This design was run with a modified .lib file in place of the original IHP SG13G2 PDK's. Gate delays, capacitances and power were changed (see the excerpt below), so these are not the results of the original IHP SG13G2. The PDK's .lef, .gds and wire RC files are unchanged.

--- src/rtl/kl_wmask_split_pkg.sv ---
// Shared KLink constants, FSM state type and size-to-span helper for kl_wmask_split.
package kl_wmask_split_pkg;

   localparam int unsigned KL_ADDR_W = 32;
   localparam int unsigned KL_DATA_W = 64;
   localparam int unsigned KL_ID_W   = 5;
   localparam int unsigned KL_MASK_W = 8;

   localparam logic [2:0] KL_SIZE_1B = 3'd0;
   localparam logic [2:0] KL_SIZE_2B = 3'd1;
   localparam logic [2:0] KL_SIZE_4B = 3'd2;
   localparam logic [2:0] KL_SIZE_8B = 3'd3;

   typedef enum logic [1:0] {
      ST_IDLE,
      ST_ISSUE,
      ST_WAIT,
      ST_RESP
   } state_e;

   // Byte-lane footprint of an aligned access of the given size, anchored at lane 0.
   function automatic logic [KL_MASK_W-1:0] size_span(input logic [2:0] size);
      case (size)
         KL_SIZE_1B: return 8'h01;
         KL_SIZE_2B: return 8'h03;
         KL_SIZE_4B: return 8'h0F;
         default:    return 8'hFF;
      endcase
   endfunction

endpackage

--- src/rtl/kl_wmask_split_if.sv ---
// KLink request/response bundle; master drives requests, slave drives responses.
interface kl_wmask_split_if;
   import kl_wmask_split_pkg::*;

   logic [KL_ADDR_W-1:0] req_addr;
   logic                 req_wen;
   logic [KL_DATA_W-1:0] req_wdata;
   logic [KL_MASK_W-1:0] req_wmask;
   logic [2:0]           req_size;
   logic [KL_ID_W-1:0]   req_srcid;
   logic                 req_valid;
   logic                 req_ready;

   logic [KL_DATA_W-1:0] resp_rdata;
   logic                 resp_ren;
   logic [2:0]           resp_size;
   logic [KL_ID_W-1:0]   resp_dstid;
   logic                 resp_valid;
   logic                 resp_ready;

   modport master (
      output req_addr, req_wen, req_wdata, req_wmask, req_size, req_srcid, req_valid,
      input  req_ready,
      input  resp_rdata, resp_ren, resp_size, resp_dstid, resp_valid,
      output resp_ready
   );

   modport slave (
      input  req_addr, req_wen, req_wdata, req_wmask, req_size, req_srcid, req_valid,
      output req_ready,
      output resp_rdata, resp_ren, resp_size, resp_dstid, resp_valid,
      input  resp_ready
   );

endinterface

--- src/rtl/kl_wmask_split_chunk_sel.sv ---
// Picks the largest naturally aligned chunk starting at the lowest pending byte of rem_i.
module kl_chunk_sel
   import kl_wmask_split_pkg::*;
(
   input  logic [KL_MASK_W-1:0] rem_i,
   output logic [2:0]           off_o,
   output logic [2:0]           size_o,
   output logic [KL_MASK_W-1:0] clr_mask_o
);

   logic                 found;
   logic [KL_MASK_W-1:0] run;

   always_comb begin
      off_o = '0;
      found = 1'b0;
      for (int unsigned i = 0; i < KL_MASK_W; i++) begin
         if (!found && rem_i[i]) begin
            off_o = i[2:0];
            found = 1'b1;
         end
      end

      // run[0] is the lowest pending byte; alignment of off_o bounds the chunk size
      run = rem_i >> off_o;
      if (off_o == 3'd0 && run == 8'hFF) begin
         size_o = KL_SIZE_8B;
      end else if (off_o[1:0] == 2'b00 && (&run[3:0])) begin
         size_o = KL_SIZE_4B;
      end else if (!off_o[0] && (&run[1:0])) begin
         size_o = KL_SIZE_2B;
      end else begin
         size_o = KL_SIZE_1B;
      end

      clr_mask_o = size_span(size_o) << off_o;
   end

endmodule

--- src/rtl/kl_wmask_split.sv ---
// Splits masked KLink writes into aligned mask-less pieces and merges their acks.
// Optional KL_SPLIT_RESP_BYPASS_EN: forward the final downstream response combinationally.
module kl_wmask_split
   import kl_wmask_split_pkg::*;
(
   input  logic             clk,
   input  logic             rst,
   kl_wmask_split_if.slave  a,
   kl_wmask_split_if.master b
);

   state_e               state_q, state_d;
   logic [KL_ADDR_W-1:0] addr_q, addr_d;
   logic                 wen_q, wen_d;
   logic [KL_DATA_W-1:0] wdata_q, wdata_d;
   logic [2:0]           size_q, size_d;
   logic [KL_ID_W-1:0]   srcid_q, srcid_d;
   logic [KL_MASK_W-1:0] rem_q, rem_d;
   logic [2:0]           issued_q, issued_d;
   logic [2:0]           acked_q, acked_d;
   logic [KL_DATA_W-1:0] rdata_q, rdata_d;

   logic [2:0]           sel_off;
   logic [2:0]           sel_size;
   logic [KL_MASK_W-1:0] sel_clr;

   kl_chunk_sel u_chunk_sel (
      .rem_i      (rem_q),
      .off_o      (sel_off),
      .size_o     (sel_size),
      .clr_mask_o (sel_clr)
   );

   always_comb begin
      state_d  = state_q;
      addr_d   = addr_q;
      wen_d    = wen_q;
      wdata_d  = wdata_q;
      size_d   = size_q;
      srcid_d  = srcid_q;
      rem_d    = rem_q;
      issued_d = issued_q;
      acked_d  = acked_q;
      rdata_d  = rdata_q;

      a.req_ready  = 1'b0;
      a.resp_valid = 1'b0;
      a.resp_rdata = rdata_q;
      a.resp_ren   = ~wen_q;
      a.resp_size  = size_q;
      a.resp_dstid = srcid_q;

      b.req_valid  = 1'b0;
      b.req_addr   = wen_q ? {addr_q[KL_ADDR_W-1:3], sel_off} : addr_q;
      b.req_wen    = wen_q;
      b.req_wdata  = wdata_q;
      b.req_wmask  = '0;
      b.req_size   = wen_q ? sel_size : size_q;
      b.req_srcid  = srcid_q;
      b.resp_ready = 1'b0;

      unique case (state_q)
         ST_IDLE: begin
            a.req_ready = ~rst;
            if (a.req_valid && !rst) begin
               addr_d  = a.req_addr;
               wen_d   = a.req_wen;
               wdata_d = a.req_wdata;
               size_d  = a.req_size;
               srcid_d = a.req_srcid;
               if (a.req_wen) begin
                  rem_d   = a.req_wmask;
                  state_d = (a.req_wmask == '0) ? ST_RESP : ST_ISSUE;
               end else begin
                  rem_d   = '0;
                  state_d = ST_ISSUE;
               end
            end
         end

         ST_ISSUE: begin
            b.req_valid  = 1'b1;
            b.resp_ready = 1'b1;
            if (b.resp_valid) begin
               acked_d = acked_q + 3'd1;
               if (!wen_q) rdata_d = b.resp_rdata;
            end
            if (b.req_ready) begin
               issued_d = issued_q + 3'd1;
               rem_d    = wen_q ? (rem_q & ~sel_clr) : '0;
               // all responses may already be in; skip WAIT to keep the ack one cycle behind
               if (rem_d == '0) state_d = (acked_d == issued_d) ? ST_RESP : ST_WAIT;
            end
         end

         ST_WAIT: begin
`ifdef KL_SPLIT_RESP_BYPASS_EN
            if (acked_q + 3'd1 == issued_q) begin
               b.resp_ready = a.resp_ready;
               a.resp_valid = b.resp_valid;
               a.resp_rdata = b.resp_rdata;
               if (b.resp_valid && a.resp_ready) begin
                  state_d  = ST_IDLE;
                  issued_d = '0;
                  acked_d  = '0;
               end
            end else begin
               b.resp_ready = 1'b1;
               if (b.resp_valid) begin
                  acked_d = acked_q + 3'd1;
                  if (!wen_q) rdata_d = b.resp_rdata;
               end
            end
`else
            b.resp_ready = 1'b1;
            if (b.resp_valid) begin
               acked_d = acked_q + 3'd1;
               if (!wen_q) rdata_d = b.resp_rdata;
               if (acked_d == issued_q) state_d = ST_RESP;
            end
`endif
         end

         ST_RESP: begin
            a.resp_valid = 1'b1;
            if (a.resp_ready) begin
               state_d  = ST_IDLE;
               issued_d = '0;
               acked_d  = '0;
            end
         end

         default: state_d = ST_IDLE;
      endcase
   end

   always_ff @(posedge clk) begin
      if (rst) begin
         state_q  <= ST_IDLE;
         addr_q   <= '0;
         wen_q    <= 1'b0;
         wdata_q  <= '0;
         size_q   <= '0;
         srcid_q  <= '0;
         rem_q    <= '0;
         issued_q <= '0;
         acked_q  <= '0;
         rdata_q  <= '0;
      end else begin
         state_q  <= state_d;
         addr_q   <= addr_d;
         wen_q    <= wen_d;
         wdata_q  <= wdata_d;
         size_q   <= size_d;
         srcid_q  <= srcid_d;
         rem_q    <= rem_d;
         issued_q <= issued_d;
         acked_q  <= acked_d;
         rdata_q  <= rdata_d;
      end
   end

endmodule
--- src/flat_wrapper.sv ---
// flat-port wrapper written by rule: the top's interface ports become plain ports
module kl_wmask_split_flat import kl_wmask_split_pkg::*;
  (clk, rst, a_req_addr, a_req_wen, a_req_wdata, a_req_wmask, a_req_size, a_req_srcid, a_req_valid, a_req_ready, a_resp_rdata, a_resp_ren, a_resp_size, a_resp_dstid, a_resp_valid, a_resp_ready, b_req_addr, b_req_wen, b_req_wdata, b_req_wmask, b_req_size, b_req_srcid, b_req_valid, b_req_ready, b_resp_rdata, b_resp_ren, b_resp_size, b_resp_dstid, b_resp_valid, b_resp_ready);
  kl_wmask_split_if a_i ();
  kl_wmask_split_if b_i ();
  input  logic clk;
  input  logic rst;
  input wire logic [$bits(a_i.req_addr)-1:0] a_req_addr;
  input wire logic [$bits(a_i.req_wen)-1:0] a_req_wen;
  input wire logic [$bits(a_i.req_wdata)-1:0] a_req_wdata;
  input wire logic [$bits(a_i.req_wmask)-1:0] a_req_wmask;
  input wire logic [$bits(a_i.req_size)-1:0] a_req_size;
  input wire logic [$bits(a_i.req_srcid)-1:0] a_req_srcid;
  input wire logic [$bits(a_i.req_valid)-1:0] a_req_valid;
  output wire logic [$bits(a_i.req_ready)-1:0] a_req_ready;
  output wire logic [$bits(a_i.resp_rdata)-1:0] a_resp_rdata;
  output wire logic [$bits(a_i.resp_ren)-1:0] a_resp_ren;
  output wire logic [$bits(a_i.resp_size)-1:0] a_resp_size;
  output wire logic [$bits(a_i.resp_dstid)-1:0] a_resp_dstid;
  output wire logic [$bits(a_i.resp_valid)-1:0] a_resp_valid;
  input wire logic [$bits(a_i.resp_ready)-1:0] a_resp_ready;
  output wire logic [$bits(b_i.req_addr)-1:0] b_req_addr;
  output wire logic [$bits(b_i.req_wen)-1:0] b_req_wen;
  output wire logic [$bits(b_i.req_wdata)-1:0] b_req_wdata;
  output wire logic [$bits(b_i.req_wmask)-1:0] b_req_wmask;
  output wire logic [$bits(b_i.req_size)-1:0] b_req_size;
  output wire logic [$bits(b_i.req_srcid)-1:0] b_req_srcid;
  output wire logic [$bits(b_i.req_valid)-1:0] b_req_valid;
  input wire logic [$bits(b_i.req_ready)-1:0] b_req_ready;
  input wire logic [$bits(b_i.resp_rdata)-1:0] b_resp_rdata;
  input wire logic [$bits(b_i.resp_ren)-1:0] b_resp_ren;
  input wire logic [$bits(b_i.resp_size)-1:0] b_resp_size;
  input wire logic [$bits(b_i.resp_dstid)-1:0] b_resp_dstid;
  input wire logic [$bits(b_i.resp_valid)-1:0] b_resp_valid;
  output wire logic [$bits(b_i.resp_ready)-1:0] b_resp_ready;
  assign a_i.req_addr = a_req_addr;
  assign a_i.req_wen = a_req_wen;
  assign a_i.req_wdata = a_req_wdata;
  assign a_i.req_wmask = a_req_wmask;
  assign a_i.req_size = a_req_size;
  assign a_i.req_srcid = a_req_srcid;
  assign a_i.req_valid = a_req_valid;
  assign a_req_ready = a_i.req_ready;
  assign a_resp_rdata = a_i.resp_rdata;
  assign a_resp_ren = a_i.resp_ren;
  assign a_resp_size = a_i.resp_size;
  assign a_resp_dstid = a_i.resp_dstid;
  assign a_resp_valid = a_i.resp_valid;
  assign a_i.resp_ready = a_resp_ready;
  assign b_req_addr = b_i.req_addr;
  assign b_req_wen = b_i.req_wen;
  assign b_req_wdata = b_i.req_wdata;
  assign b_req_wmask = b_i.req_wmask;
  assign b_req_size = b_i.req_size;
  assign b_req_srcid = b_i.req_srcid;
  assign b_req_valid = b_i.req_valid;
  assign b_i.req_ready = b_req_ready;
  assign b_i.resp_rdata = b_resp_rdata;
  assign b_i.resp_ren = b_resp_ren;
  assign b_i.resp_size = b_resp_size;
  assign b_i.resp_dstid = b_resp_dstid;
  assign b_i.resp_valid = b_resp_valid;
  assign b_resp_ready = b_i.resp_ready;
  kl_wmask_split u_core (.clk(clk), .rst(rst), .a(a_i), .b(b_i));
endmodule
--- config.mk ---
export PLATFORM = ihp-sg13g2
export DESIGN_NAME = kl_wmask_split_flat
export DESIGN_NICKNAME = d
export VERILOG_FILES = /design/src/rtl/kl_wmask_split_pkg.sv /design/src/rtl/kl_wmask_split_if.sv /design/src/rtl/kl_wmask_split_chunk_sel.sv /design/src/rtl/kl_wmask_split.sv /design/src/flat_wrapper.sv
export SDC_FILE = /design/constraint.sdc
export NUM_CORES = 1
export LEC_CHECK = 0
export BUFFER_PORTS_ARGS = -buffer_cell sg13g2_buf_2
export CORE_MARGIN = 35
export CORE_UTILIZATION = 35
export CTS_BUF_LIST = sg13g2_buf_4 sg13g2_buf_8
export DETAILED_ROUTE_END_ITERATION = 7
export HOLD_SLACK_MARGIN = 0.15
export LIB_FILES = /design/modified/sg13g2_stdcell_typ_1p20V_25C.lib
export SLEW_MARGIN = 20
export SYNTH_ARGS = -nofsm -noshare
export SYNTH_HDL_FRONTEND = slang
export SYNTH_SLANG_ARGS = --single-unit
--- constraint.sdc ---
create_clock -name clk -period 3.2 [get_ports clk]
set_clock_uncertainty 0.05 [all_clocks]
set_input_delay 0.16 -clock clk [delete_from_list [all_inputs] [get_ports clk]]
set_output_delay 0.16 -clock clk [all_outputs]
set_load 0.01 [all_outputs]
--- ihp-sg13g2_excerpts/config.mk ---
# From ihp-sg13g2/config.mk (excerpt)
# A value set with ?= is a default, which the design's own settings replace.
export DONT_USE_CELLS += \
sg13g2_lgcp_1 \
sg13g2_sighold \
sg13g2_slgcp_1 \
sg13g2_dfrbp_2
export MIN_ROUTING_LAYER    ?= Metal2
export MAX_ROUTING_LAYER    ?= Metal5
--- ihp-sg13g2_excerpts/tech.lef ---
# From ihp-sg13g2/lef/sg13g2_tech.lef (excerpt)
LAYER Metal2
  TYPE ROUTING ;
  DIRECTION VERTICAL ;
  PITCH 0.48 ;
  WIDTH 0.20 ;
END Metal2
LAYER Metal3
  TYPE ROUTING ;
  DIRECTION HORIZONTAL ;
  PITCH 0.42 ;
  WIDTH 0.20 ;
END Metal3
LAYER Metal4
  TYPE ROUTING ;
  DIRECTION VERTICAL ;
  PITCH 0.48 ;
  WIDTH 0.20 ;
END Metal4
LAYER Metal5
  TYPE ROUTING ;
  DIRECTION HORIZONTAL ;
  PITCH 0.42 ;
  WIDTH 0.20 ;
END Metal5
# From ihp-sg13g2/lef/sg13g2_stdcell.lef (excerpt)
SITE CoreSite
  CLASS CORE ;
  SIZE 0.48 BY 3.78 ;
END CoreSite
--- ihp-sg13g2_excerpts/setRC.tcl ---
# From ihp-sg13g2/setRC.tcl (excerpt)
# kohm/um and pF/um, for estimates until the routed wires are extracted.
set_layer_rc -layer Metal2 -resistance 2.53519E-03 -capacitance 1.69121E-04
set_layer_rc -layer Metal3 -resistance 1.54329E-03 -capacitance 1.82832E-04
set_layer_rc -layer Metal4 -resistance 6.31424E-04 -capacitance 1.66454E-04
set_layer_rc -layer Metal5 -resistance 6.84051E-04 -capacitance 8.57431E-05
set_wire_rc -signal -resistance 2.07259E-03 -capacitance 1.73072E-04
set_wire_rc -clock -resistance 2.48603E-03 -capacitance 1.44812E-04
--- ihp-sg13g2_excerpts/modified/cells.lib ---
/* Modified .lib (not the original IHP SG13G2 values) */
/* Excerpt of the modified library that the flow read. Cells: for some kinds of gate, the type with
   the most instances after synthesis of the first run. It also covers part of the worst setup path
   after layout of the first run. Delay tables are given for some arcs of that path, cut to the rows
   and columns near its slews and loads. Further tables are examples, with their first few index
   points only. Everything else is left out. */
/* /design/modified/sg13g2_stdcell_typ_1p20V_25C.lib (modified) */
library (sg13g2_stdcell_typ_1p20V_25C) {
  delay_model : table_lookup;
  capacitive_load_unit (1,pf);
  leakage_power_unit : "1pW";
  time_unit : "1ns";
  voltage_unit : "1V";
  nom_voltage : 1.2;
  power_lut_template (POWER_7x7ds1) {
    variable_1 : input_transition_time;
    variable_2 : total_output_net_capacitance;
  }
  lu_table_template (TIMING_DELAY_7x7ds1) {
    variable_1 : input_net_transition;
    variable_2 : total_output_net_capacitance;
  }
  power_lut_template (passive_POWER_7x1ds1) {
    variable_1 : input_transition_time;
  }
  cell (sg13g2_a21oi_1) {
    area : 9.072;
    cell_leakage_power : 54.949;
    pin (Y) {
      direction : "output";
      function : "!((A1*A2)+B1)";
      timing () {
        related_pin : "A2";
        timing_sense : negative_unate;
        timing_type : combinational;
        cell_fall (TIMING_DELAY_7x7ds1) {
          index_1 ("0.0186, 0.0966");
          index_2 ("0.001, 0.0234, 0.039");
          values ( \
            "0.0502854, 0.158979, 0.232591", \
            "0.083404, 0.20192, 0.276143" \
          );
        }
      }
    }
    pin (A1) {
      direction : "input";
      capacitance : 0.00274267;
    }
    pin (A2) {
      direction : "input";
      capacitance : 0.00277504;
    }
    pin (B1) {
      direction : "input";
      capacitance : 0.00261924;
    }
  }
  cell (sg13g2_and2_1) {
    area : 9.072;
    cell_leakage_power : 72.9333;
    pin (X) {
      direction : "output";
      function : "(A*B)";
    }
    pin (A) {
      direction : "input";
      capacitance : 0.00203405;
    }
    pin (B) {
      direction : "input";
      capacitance : 0.0020289;
    }
  }
  cell (sg13g2_and3_1) {
    area : 12.7008;
    pin (X) {
      direction : "output";
      function : "(A*B*C)";
      timing () {
        related_pin : "C";
        timing_sense : positive_unate;
        timing_type : combinational;
        cell_rise (TIMING_DELAY_7x7ds1) {
          index_1 ("0.174, 0.3294, 0.6408");
          index_2 ("0.001, 0.0234");
          values ( \
            "0.178751, 0.26939", \
            "0.215842, 0.309976", \
            "0.269313, 0.370796" \
          );
        }
      }
    }
    pin (A) {
      direction : "input";
      capacitance : 0.00202858;
    }
    pin (B) {
      direction : "input";
      capacitance : 0.00201153;
    }
    pin (C) {
      direction : "input";
      capacitance : 0.00201798;
    }
  }
  cell (sg13g2_buf_1) {
    area : 7.2576;
    cell_leakage_power : 80.5314;
    pin (X) {
      direction : "output";
      function : "A";
      timing () {
        related_pin : "A";
        timing_sense : positive_unate;
        timing_type : combinational;
        cell_fall (TIMING_DELAY_7x7ds1) {
          index_1 ("0.0186, 0.0966, 0.174");
          index_2 ("0.0234, 0.039, 0.0648");
          values ( \
            "0.122996, 0.162762, 0.228192", \
            "0.162035, 0.201877, 0.267358", \
            "0.186349, 0.226315, 0.291971" \
          );
        }
      }
    }
    pin (A) {
      direction : "input";
      capacitance : 0.00242183;
    }
  }
  cell (sg13g2_dfrbpq_1) {
    area : 48.9888;
    cell_leakage_power : 326.73;
    pin (Q) {
      direction : "output";
      function : "IQ";
      timing () {
        related_pin : "CLK";
        timing_sense : non_unate;
        timing_type : rising_edge;
        cell_fall (TIMING_DELAY_7x7ds1) {
          index_1 ("0.0186, 0.0966");
          index_2 ("0.001, 0.0234");
          values ( \
            "0.203656, 0.276036", \
            "0.2533, 0.325846" \
          );
        }
      }
    }
    pin (CLK) {
      direction : "input";
      capacitance : 0.00213265;
      internal_power () {
        rise_power (passive_POWER_7x1ds1) {
          index_1 ("0.0186, 0.0966");
          values ( \
            "0.00640714, 0.00618309" \
          );
        }
      }
    }
    pin (D) {
      direction : "input";
      capacitance : 0.00109311;
    }
    pin (RESET_B) {
      direction : "input";
      capacitance : 0.00391673;
    }
    ff (IQ,IQN) {
      clear : "RESET_B'";
      clocked_on : "CLK";
      next_state : "D";
    }
  }
  cell (sg13g2_inv_1) {
    area : 5.4432;
    cell_leakage_power : 35.2818;
    pin (Y) {
      direction : "output";
      function : "!(A)";
      timing () {
        related_pin : "A";
        timing_sense : negative_unate;
        timing_type : combinational;
        cell_rise (TIMING_DELAY_7x7ds1) {
          index_1 ("0.0186, 0.0966");
          index_2 ("0.001, 0.0234, 0.039");
          values ( \
            "0.0240607, 0.0993294, 0.14992", \
            "0.0466051, 0.149033, 0.20164" \
          );
        }
      }
    }
    pin (A) {
      direction : "input";
      capacitance : 0.00252336;
    }
  }
  cell (sg13g2_mux2_2) {
    area : 19.9584;
    cell_leakage_power : 256.712;
    pin (X) {
      direction : "output";
      function : "(!S*A0)+(S*A1)";
      timing () {
        related_pin : "A0";
        timing_sense : positive_unate;
        timing_type : combinational;
        cell_rise (TIMING_DELAY_7x7ds1) {
          index_1 ("0.0186, 0.0966");
          index_2 ("0.001, 0.0468, 0.078");
          values ( \
            "0.105313, 0.196282, 0.24801", \
            "0.149396, 0.240888, 0.29253" \
          );
        }
      }
    }
    pin (A0) {
      direction : "input";
      capacitance : 0.00249487;
    }
    pin (A1) {
      direction : "input";
      capacitance : 0.00258774;
    }
    pin (S) {
      direction : "input";
      capacitance : 0.00453796;
    }
  }
  cell (sg13g2_nand2_1) {
    area : 7.2576;
    cell_leakage_power : 47.9349;
    pin (Y) {
      direction : "output";
      function : "!(A*B)";
      timing () {
        related_pin : "A";
        timing_sense : negative_unate;
        timing_type : combinational;
        cell_rise (TIMING_DELAY_7x7ds1) {
          index_1 ("0.0186, 0.0966");
          index_2 ("0.001, 0.0234");
          values ( \
            "0.0229452, 0.0877289", \
            "0.0441427, 0.130808" \
          );
        }
      }
      internal_power () {
        related_pin : "B";
        rise_power (POWER_7x7ds1) {
          index_1 ("0.0186, 0.0966");
          index_2 ("0.001, 0.0234, 0.039");
          values ( \
            "0.00201406, 0.00216639, 0.00214091", \
            "0.00185655, 0.00202584, 0.0020312" \
          );
        }
      }
    }
    pin (A) {
      direction : "input";
      capacitance : 0.00256848;
    }
    pin (B) {
      direction : "input";
      capacitance : 0.00265053;
    }
  }
  cell (sg13g2_nor2_1) {
    area : 7.2576;
    cell_leakage_power : 73.8019;
    pin (Y) {
      direction : "output";
      function : "!(A+B)";
    }
    pin (A) {
      direction : "input";
      capacitance : 0.00282783;
    }
    pin (B) {
      direction : "input";
      capacitance : 0.00271473;
    }
  }
  cell (sg13g2_nor4_2) {
    area : 21.7728;
    pin (Y) {
      direction : "output";
      function : "!(A+B+C+D)";
      timing () {
        related_pin : "B";
        timing_sense : negative_unate;
        timing_type : combinational;
        cell_rise (TIMING_DELAY_7x7ds1) {
          index_1 ("0.0186, 0.0966");
          index_2 ("0.001, 0.0468, 0.078");
          values ( \
            "0.128746, 0.461263, 0.684525", \
            "0.159444, 0.493569, 0.717277" \
          );
        }
      }
    }
    pin (A) {
      direction : "input";
      capacitance : 0.00535576;
    }
    pin (B) {
      direction : "input";
      capacitance : 0.00531696;
    }
    pin (C) {
      direction : "input";
      capacitance : 0.00527502;
    }
    pin (D) {
      direction : "input";
      capacitance : 0.00514659;
    }
  }
  cell (sg13g2_o21ai_1) {
    area : 9.072;
    cell_leakage_power : 97.5128;
    pin (Y) {
      direction : "output";
      function : "!((A1+A2)*B1)";
      timing () {
        related_pin : "A2";
        timing_sense : negative_unate;
        timing_type : combinational;
        cell_fall (TIMING_DELAY_7x7ds1) {
          index_1 ("0.0186, 0.0966, 0.174");
          index_2 ("0.001, 0.0234");
          values ( \
            "0.0499394, 0.169765", \
            "0.0794583, 0.214301", \
            "0.0955946, 0.251018" \
          );
        }
      }
      internal_power () {
        related_pin : "B1";
        rise_power (POWER_7x7ds1) {
          index_1 ("0.0186, 0.0966, 0.174");
          index_2 ("0.001, 0.0234, 0.039");
          values ( \
            "0.00134639, 0.00175468, 0.00174862", \
            "0.00122446, 0.00156704, 0.00159802", \
            "0.00134234, 0.00145203, 0.00156044" \
          );
        }
      }
    }
    pin (A1) {
      direction : "input";
      capacitance : 0.00333783;
    }
    pin (A2) {
      direction : "input";
      capacitance : 0.00330719;
    }
    pin (B1) {
      direction : "input";
      capacitance : 0.00317753;
    }
  }
  cell (sg13g2_or2_1) {
    area : 9.072;
    cell_leakage_power : 82.7244;
    pin (X) {
      direction : "output";
      function : "(A+B)";
      timing () {
        related_pin : "B";
        timing_sense : positive_unate;
        timing_type : combinational;
        cell_rise (TIMING_DELAY_7x7ds1) {
          index_1 ("0.0186, 0.0966, 0.174");
          index_2 ("0.001, 0.0234");
          values ( \
            "0.044884, 0.101322", \
            "0.0742736, 0.131311", \
            "0.092702, 0.150464" \
          );
        }
      }
    }
    pin (A) {
      direction : "input";
      capacitance : 0.00199969;
    }
    pin (B) {
      direction : "input";
      capacitance : 0.00186067;
    }
  }
  cell (sg13g2_tiehi) {
    area : 7.2576;
    cell_leakage_power : 39.4849;
    pin (L_HI) {
      direction : "output";
      function : "1";
    }
  }
  cell (sg13g2_xnor2_1) {
    area : 14.5152;
    cell_leakage_power : 101.279;
    pin (Y) {
      direction : "output";
      function : "!(A^B)";
      timing () {
        related_pin : "A";
        timing_sense : non_unate;
        timing_type : combinational;
        cell_rise (TIMING_DELAY_7x7ds1) {
          index_1 ("0.0186, 0.0966");
          index_2 ("0.001, 0.0234");
          values ( \
            "0.056028, 0.192007", \
            "0.0843959, 0.22514" \
          );
        }
      }
    }
    pin (A) {
      direction : "input";
      capacitance : 0.00612775;
    }
    pin (B) {
      direction : "input";
      capacitance : 0.00554626;
    }
  }
}
# results with the modified .lib
# Cells and area after synthesis of the first run, for the excerpt's cell types
# synth_cells_by_type
lib_cell	count	area_um2
nand2_1	349	2532.9
dfrbpq_1	185	9062.9
o21ai_1	124	1124.9
a21oi_1	86	780.2
buf_1	86	624.2
nor2_1	15	108.9
inv_1	14	76.2
and2_1	8	72.6
and3_1	7	88.9
or2_1	6	54.4
xnor2_1	3	43.5
mux2_2	2	39.9
nor4_2	1	21.8
tiehi	1	7.3
other types (22)	113	1250.0
total	1000	15888.5

# Cell delays on the worst setup path of the routed design of the first run
# With extracted wires. A load is pins plus wire; the timer also models wire resistance, so a delay can differ from the table's value at that load.
# layout_launch
path_kind	register -> output
launch_clock_arrival_ns	0.3525
# layout_path_arcs
lib_cell	arc	edges	wire_delay_in_ns	input_slew_ns	load_cap_pF	arc_delay_ns
dfrbpq_1	CLK -> Q	rise -> fall	0.0000	0.0288	0.0179	0.2646
buf_1	A -> X	fall -> fall	0.0004	0.0830	0.0253	0.1600
nor4_2	B -> Y	fall -> rise	0.0002	0.0966	0.0275	0.3524
and3_1	C -> X	rise -> rise	0.0003	0.3388	0.0089	0.2507
a21oi_1	A2 -> Y	rise -> fall	0.0001	0.0672	0.0151	0.1430
o21ai_1	B1 -> Y	fall -> rise	0.0001	0.1476	0.0075	0.1153
or2_1	B -> X	rise -> rise	0.0001	0.1489	0.0040	0.0945
o21ai_1	A2 -> Y	rise -> fall	0.0000	0.0286	0.0048	0.0745
buf_2	A -> X	fall -> fall	0.0000	0.0685	0.0202	0.1256
# layout_path_end
arrival_ns	1.9348
t_required_ns	2.9900
slack_ns	1.0552

# results with the modified .lib
==> results of run 1 <==
==> flip-flops by register name, indices dropped and copies added, names as in the netlist <==
| signal | count |
|---|---|
| u_core.a.resp_dstid | 5 |
| u_core.a.resp_rdata | 64 |
| u_core.a.resp_size | 3 |
| u_core.acked_q | 3 |
| u_core.addr_q | 32 |
| u_core.b.req_wdata | 64 |
| u_core.b.req_wen | 1 |
| u_core.issued_q | 3 |
| u_core.rem_q | 8 |
| u_core.state_q | 2 |
==> cell usage in the layout (no fill, tap or decap), types with 3 or more instances in the layout <==
master                  n
sg13g2_and2_1           8
sg13g2_nand2b_1         6
sg13g2_dlygate4sd3_1  186
sg13g2_nor2_2           4
sg13g2_buf_8           49
sg13g2_nand3_1         13
sg13g2_nor4_1           3
sg13g2_dfrbpq_1       185
sg13g2_nor2_1          15
sg13g2_o21ai_1        124
sg13g2_nor2b_1         10
sg13g2_inv_1           21
sg13g2_tiehi          185
sg13g2_tielo            8
sg13g2_xnor2_1          3
sg13g2_and3_1           7
sg13g2_a22oi_1          4
sg13g2_buf_1           92
sg13g2_nor3_1           9
sg13g2_a21oi_1         86
sg13g2_a221oi_1         6
sg13g2_or2_1            6
sg13g2_xor2_1           3
sg13g2_or3_1            3
sg13g2_nand2_1        349
sg13g2_a21o_1           6
sg13g2_buf_2          366
sg13g2_nand4_1          3
==> critical path, stage by stage, from the launching register on <==
cell             delay (ns)
sg13g2_dfrbpq_1        0.26
sg13g2_buf_1           0.16
sg13g2_nor4_2          0.35
sg13g2_and3_1          0.25
sg13g2_a21oi_1         0.14
sg13g2_o21ai_1         0.12
sg13g2_or2_1           0.09
sg13g2_o21ai_1         0.07
sg13g2_buf_2           0.13
==> kinds of logic after synthesis <==
family / synth area share, %
DFF: 57.04
xor gates and xnor gates: 0.5481
AOI/OAI and AO/OA: 13.47
other: 0.09136
and+or+nand+nor: 21.48
buffers and inverters: 7.000
muxes: 0.3654
==> metrics by stage <==
step	setup slack, ns	hold WS, ns	cell area, sq um	utilization (%)	power (mW)
6_report	1.055	0.2639	24460	55.33	4.288
5_1_grt	0.8662	0.2711	24460	55.33	4.524
4_1_cts	1.041	0.1510	24440	55.29	4.321
3_5_place_dp	1.232	0.3033	20230	45.75	2.661
3_3_place_gp	1.296	0.3009	20230	45.75	2.649
2_1_floorplan	1.707	0.2268	17270	-	2.353
==> worst min path at each step <==
stage	end	slack, ns	cells after the start
after floorplan	u_core.a.resp_dstid[0]	0.23	2
after global placement	u_core.b.req_wdata[41]	0.30	3
after detailed placement	u_core.addr_q[21]	0.30	3
after CTS	u_core.a.resp_rdata[5]	0.15	3
after global routing	u_core.rem_q[7]	0.27	5
final	u_core.rem_q[7]	0.26	5
==> routing by layer <==
metal   global-route usage (%)  share of wire (%)  vias up
Metal1                       -                  -     4707
Metal2                   18.61                 49     4118
Metal3                   14.33                 48      228
Metal4                  0.3202                3.0        3
Metal5                       0              0.016        -
==> where the power goes <==
part	internal [mW]	total [mW]	switching (mW)
clock	0.869	1.51	0.639
combinational	0.312	0.747	0.435
sequential	1.96	2.03	0.0696
total	3.14	4.29	1.14
==> layout make-up <==
type	count	area, sq um
Multi-Input combinational cell	677	5699
Sequential cell	185	9063
Clock inverter	7	38.10
Tie cell	193	1401
Fill cell	2374	19750
Inverter	14	76.20
Timing Repair Buffer	644	7025
Clock buffer	49	1156
==> results.sh, run 1 <==
export IMPL_drt_pre_antenna_iters=5
export IMPL_cts_repair_resize_count=0
export IMPL_number_of_buffers_between_clock_root_and_the_deepest_sink=3
export IMPL_top_post_synthesis_cells_by_area="sg13g2_dfrbpq_1, sg13g2_nand2_1, sg13g2_o21ai_1, sg13g2_a21oi_1, sg13g2_buf_1"
export IMPL_violations="max-fanout violations"
export IMPL_synth_cell_area_sq_mm=0.01589
export IMPL_finalCritPeriodShare_pct=67.02
export IMPL_timing_final_setup_violations=0
export IMPL_grt_first_pass_wirelength_um=74070
export IMPL_clkLatencyLatePin_ns=0.36
export IMPL_finish_net_count=1956
export IMPL_power_density_mw_per_mm2=175.3
export IMPL_grt_start_max_net_pins=17
export IMPL_leakage_power_nw=970.7
export IMPL_timing_max_cap_violations=0
export IMPL_cts_tree="built"
export IMPL_crit_path_start="u_core.rem_q[1]"
export IMPL_path_max_fanout=6
export IMPL_critical_path_endpoint="b_req_size[0]"
export IMPL_timing_critical_path_to_type="primary output"
export IMPL_detail_route_wirelength_metal2_um=25020
export IMPL_initial_core_util_pct=35.94
export IMPL_cts_buffers=49
export IMPL_synth_ff_type="sg13g2_dfrbpq_1"
export IMPL_placement_rows=55
export IMPL_post_cts_repair_setup_buffers=0
export IMPL_critPathRequiredTime_ns=2.99
export IMPL_tns_ns=0
export IMPL_reg2reg_depth=8
export IMPL_synthCells=1000
export IMPL_min_from="a_req_valid"
export IMPL_synth_top_area_cell="sg13g2_dfrbpq_1"
export IMPL_grt_setup_unrepaired="no"
export IMPL_die_height_um=283.1
export IMPL_layout_area_overhead_vs_synth_pct=53.93
export IMPL_fanout_violations=1
export IMPL_worst_slew_pin_slew_ns=0.3722
export IMPL_inst_count_dp=1527
export IMPL_dp_hpwl_um=38550
export IMPL_first_global_vias=9526
export IMPL_ys_seq_elements=185
export IMPL_mean_number_of_vias_per_cell=5.119
export IMPL_achievable_frequency_mhz=466.2
export IMPL_layoutNonFillerInstCount=1769
export IMPL_synth_sequential_area_ratio_pct=57.04
export IMPL_drt_antenna_violating_nets=0
export IMPL_yosysWarningCount=1
export IMPL_min_path_type="in2reg"
export IMPL_setup_reg_to_reg_worst_slack_ns=1.06
export IMPL_clock_transition_time_at_the_flip_flop_clock_pins_of_the_worst_setup_and_hold_paths_ns=0.03
export IMPL_io_pins=382
export IMPL_critical_path_reg2reg_startpoint="u_core.state_q[1]"
export IMPL_post_synth_top_count_cell="sg13g2_nand2_1"
export IMPL_yosys_cell_types_count=36
export IMPL_globalRoute_totalOverflow=0
export IMPL_cts_max_level=5
export IMPL_synth_top_area_share_pct=57.04
export IMPL_routed_wire_length_per_instance_um=29.15
export IMPL_maxSlewHeadroom_pct=85.16
export IMPL_cts_sinks=185
export IMPL_fp_dieArea_sq_mm=0.08013
export IMPL_clockRootBuffer="sg13g2_buf_8"
export IMPL_num_antenna_cells=0
export IMPL_min_period_ns=2.145
export IMPL_placement_io_buffers=364
export IMPL_worst_setup_path_start_kind="flip-flop"
export IMPL_worst_r2r_endpoint="u_core.rem_q[4]"
export IMPL_gr_usage_all_layers_pct=8.215
export IMPL_drtIter0Drc=460
export IMPL_via_count=9056
export IMPL_status="complete, but fails checks"
export IMPL_ir_drop_mv=3.708
export IMPL_finalHoldViolations=0
export IMPL_grt_antenna_before_repair=0
export IMPL_routed_wl_metal4_um=1536
export IMPL_drc=0
export IMPL_final_wl_um=51560
export IMPL_critPathKind="reg2out"
export IMPL_die_w_um=283.1
export IMPL_routed_wl_metal3_um=24990
export IMPL_syn_avg_cell_area_sq_um=15.89
export IMPL_cts_hold_buffers=185
export IMPL_n_tap_cell=0
export IMPL_routabilityCongestion=0.6211
export IMPL_floorplan_core_area_sq_mm=0.04421
export IMPL_drive_above_1_share_pct=23.97
export IMPL_synth_top_cells_by_count="sg13g2_nand2_1, sg13g2_dfrbpq_1, sg13g2_o21ai_1, sg13g2_a21oi_1, sg13g2_buf_1"
export IMPL_cp_arrival_ns=1.93
export IMPL_final_max_slew_violation_count=0
Power figures use the tool's default switching activity.
==> run 2: changes to the inputs <==
--- a/config.mk
+++ b/config.mk
@@ -5,6 +5,7 @@
 export SDC_FILE = /design/constraint.sdc
 export NUM_CORES = 1
 export LEC_CHECK = 0
+export ABC_AREA = 1
 export BUFFER_PORTS_ARGS = -buffer_cell sg13g2_buf_2
 export CORE_MARGIN = 35
 export CORE_UTILIZATION = 35
==> constraint.sdc (replaced) <==
create_clock -name clk -period 1.79 [get_ports clk]
set_clock_uncertainty 0.05 [all_clocks]
set_input_delay 0.0895 -clock clk [delete_from_list [all_inputs] [get_ports clk]]
set_output_delay 0.0895 -clock clk [all_outputs]
set_load 0.01 [all_outputs]
# results with the modified .lib
==> results.sh, run 2 <==
export IMPL_grtUsagemetal2_pct=22.21
export IMPL_die_height_um=282.5
export IMPL_top_post_synthesis_cells_by_area="sg13g2_dfrbpq_1, sg13g2_o21ai_1, sg13g2_inv_1, sg13g2_nand3_1, sg13g2_a21oi_1"
export IMPL_synth_sequential_area_ratio_pct=57.33
export IMPL_most_frequent_cp_cell="sg13g2_nand2_2"
export IMPL_synthCells=1028
export IMPL_reg2reg_depth=19
export IMPL_fanout_violations=1
export IMPL_n_fill_cell=2342
export IMPL_syn_avg_cell_area_sq_um=15.38
export IMPL_drc=0
export IMPL_multi_input_comb_area_sq_mm=0.004803
export IMPL_cts_buffers=49
export IMPL_critPathKind="reg2out"
export IMPL_synth_top_area_share_pct=57.33
export IMPL_pwr_share_clk_pct=27.0
export IMPL_min_from="rst"
export IMPL_grt_start_max_net_pins=17
export IMPL_ys_seq_elements=185
export IMPL_routabilityCongestion=0.6227
export IMPL_worst_r2r_endpoint="u_core.state_q[1]"
export IMPL_via_count=9449
export IMPL_worst_slew_pin_slew_ns=0.2107
export IMPL_cp_arrival_ns=1.86
export IMPL_finalCritPeriodShare_pct=111.7
export IMPL_place_worst_setup_slack_ns=-0.03557
export IMPL_internal_power_mw=6.749
export IMPL_fp_dieArea_sq_mm=0.07982
export IMPL_path_max_fanout=7
export IMPL_hold_depth=3
export IMPL_die_w_um=282.5
export IMPL_finalHoldViolations=0
export IMPL_power_switching_mw=3.408
export IMPL_global_route_usage_metal3_pct=12.17
export IMPL_final_common_cell="sg13g2_buf_2"
export IMPL_gr_usage_all_layers_pct=8.468
export IMPL_register_area_sq_mm=0.009076
export IMPL_placed_cell_area_sq_mm=0.02074
export IMPL_placement_io_buffers=364
export IMPL_io_pins=382
export IMPL_final_critical_path_setup_slack_ns=-0.2097
export IMPL_post_synth_top_count_cell="sg13g2_inv_1"
export IMPL_min_period_ns=2.000
export IMPL_leakage_power_nw=943.8
export IMPL_achievable_frequency_mhz=500.1
export IMPL_timing_max_cap_violations=0
export IMPL_drive_above_1_share_pct=27.22
export IMPL_routed_wire_length_per_instance_um=29.03
export IMPL_dp_hpwl_um=40510
export IMPL_initial_core_util_pct=35.84
export IMPL_family_with_the_most_delay_on_the_worst_path="simple AND/OR/NAND/NOR gates"
export IMPL_grt_busiest_layer="Metal2"
export IMPL_cts_max_level=5
export IMPL_synth_top_area_cell="sg13g2_dfrbpq_1"
export IMPL_critical_path_reg2reg_startpoint="u_core.rem_q[2]"
export IMPL_placement_rows=55
export IMPL_layout_area_overhead_vs_synth_pct=59.26
export IMPL_synth_cell_area_sq_mm=0.01581
export IMPL_final_wl_um=53640
export IMPL_yosys_cell_types_count=27
export IMPL_grt_setup_unrepaired="yes"
export IMPL_synth_top_cells_by_count="sg13g2_inv_1, sg13g2_o21ai_1, sg13g2_dfrbpq_1, sg13g2_nand3_1, sg13g2_buf_1"
export IMPL_clkLatencyLatePin_ns=0.36
export IMPL_grt_first_pass_wirelength_um=75120
export IMPL_drt_pre_antenna_iters=5
export IMPL_grt_antenna_before_repair=1
export IMPL_drt_antenna_violating_nets=0
export IMPL_critPathRequiredTime_ns=1.65
export IMPL_power_switching_share_pct=33.55
export IMPL_timing_critical_path_to_type="primary output"
export IMPL_floorplan_core_area_sq_mm=0.04411
export IMPL_worst_setup_path_start_kind="flip-flop"
export IMPL_final_max_slew_violation_count=0
export IMPL_hold_path_endpoint="u_core.issued_q[1]"
export IMPL_power_density_mw_per_mm2=403.5
export IMPL_finish_net_count=2035
export IMPL_critical_path_slowest_cell="sg13g2_dfrbpq_2"
export IMPL_mean_number_of_vias_per_cell=5.113
export IMPL_number_of_buffers_between_clock_root_and_the_deepest_sink=3
export IMPL_worst_path_buf_inv=5
export IMPL_critPathMaxStageDelay_ns=0.27
export IMPL_drtIter0Drc=506
export IMPL_violations="max-fanout violations, negative setup slack"
export IMPL_cts_sinks=185
export IMPL_n_tap_cell=0
export IMPL_grt_util_metal4_pct=0.5328
export IMPL_commonest_cells_after_routing_fill_and_taps_aside="sg13g2_buf_2, sg13g2_inv_1, sg13g2_o21ai_1"
export IMPL_clockRootBuffer="sg13g2_buf_8"
export IMPL_globalRoute_totalOverflow=0
export IMPL_timing_critical_path_cells="inv_4, nand2_2, nand2_2, nand2_2, nand2_2, inv_4, nand2_2, nand2_2, nand3_1, nor2_2, nand3_1, nand2_2, inv_4, nand2_2, o21ai_1, inv_1, buf_2"
export IMPL_final_design_area_excluding_fillers_sq_mm=0.02518
export IMPL_synth_ff_type="sg13g2_dfrbpq_1"
export IMPL_seq_power_share_pct=42.5
export IMPL_num_antenna_cells=0
export IMPL_setup_reg_to_reg_worst_slack_ns=-0.11
export IMPL_ir_drop_mv=14.92
export IMPL_min_path_type="in2reg"
export IMPL_clock_transition_time_at_the_flip_flop_clock_pins_of_the_worst_setup_and_hold_paths_ns=0.03
export IMPL_first_global_vias=9390
export IMPL_status="complete, but fails checks"
export IMPL_yosysWarningCount=1
export IMPL_p_total_mw=10.16
export IMPL_cts_tree="built"
export IMPL_maxSlewHeadroom_pct=91.60
export IMPL_timing_final_setup_violations=7
export IMPL_share_of_power_burned_in_combinational_logic_pct=30.5
[run 2: cell count changes after synthesis, moves of 8 or more]
cell	change
sg13g2_nand2b_1	+10
sg13g2_nand3_1	+108
sg13g2_inv_2	+9
sg13g2_a21oi_1	-8
sg13g2_buf_2	-18
sg13g2_o21ai_1	+64
sg13g2_nand2_1	-299
sg13g2_and2_1	-8
sg13g2_inv_1	+191
sg13g2_nand2_2	+15
[run 2: per-layer routing]
layer / wire length, um / vias to the layer above
Metal4: 2292 / 6
Metal2: 29940 / 4342
Metal1: - / 4837
Metal5: 55 / -
Metal3: 21360 / 264
[run 2: kinds of logic (layout without fill, tap and decap cells)]
logic type	Yosys count	in the layout	share of synthesized area (%)
mux	1	1	0.1148
other cells	2	193	0.09182
xor+xnor	9	9	0.8264
flops	185	185	57.33
buf+inv	321	950	12.58
compound gates	272	272	15.82
simple gates	238	238	13.24
[run 2: area by class of cell]
type | count | area share, %
Clock inverter | 7 | 0.1513
Clock buffer | 49 | 4.591
Timing Repair Buffer | 678 | 29.76
Multi-Input combinational cell | 520 | 19.08
Tie cell | 193 | 5.564
Sequential cell | 185 | 36.05
Inverter | 216 | 4.814
[run 2: tightest hold or removal path, delay by kind of cell]
kind | cells | cell delay, ns
buffers and inverters | 2 | 0.53
AOI/OAI and AO/OA | 1 | 0.05
[run 2: power groups by stage]
stage	Clock [mW]	Sequential, mW	Combinational (mW)
6_report	2.74	4.32	3.10
3_5_place_dp	0	4.34	2.72
5_1_grt	2.96	4.39	3.43
4_1_cts	2.81	4.31	3.01
3_3_place_gp	0	4.31	2.69
2_1_floorplan	0	4.38	1.28
[run 2: repair_timing]
action	CTS	global route
endpoints found under the setup margin	3	123
endpoints found under the hold margin	185	0
gates cloned	0	0
setup buffers	52	5
hold buffers	185	0
resized for setup	13	21
pin swaps	12	10
[run 2: worst max path at each step]
stage / start / end / slack [ns] / depth (start not counted)
final: u_core.rem_q[2] / b_req_size[0] / -0.21 / 17
after CTS: u_core.rem_q[2] / b_req_size[0] / -0.15 / 17
after global placement: u_core.rem_q[1] / u_core.state_q[1] / 0.02 / 17
after global routing: u_core.rem_q[2] / b_req_size[0] / -0.35 / 17
after detailed placement: u_core.rem_q[2] / u_core.state_q[1] / -0.04 / 17
after floorplan: u_core.rem_q[2] / u_core.state_q[1] / 0.17 / 18
[run 2: stage by stage]
step	utilization, %	hold slack [ns]	cells	TNS, ns
6_report	57.08	0.3033	1848	-0.6063
5_1_grt	57.08	0.2658	1848	-1.767
4_1_cts	56.89	0.2605	1844	-0.3173
3_5_place_dp	47.01	0.2377	1589	-0.05655
3_3_place_gp	46.99	0.2366	1588	0
2_1_floorplan	-	0.1092	1219	0
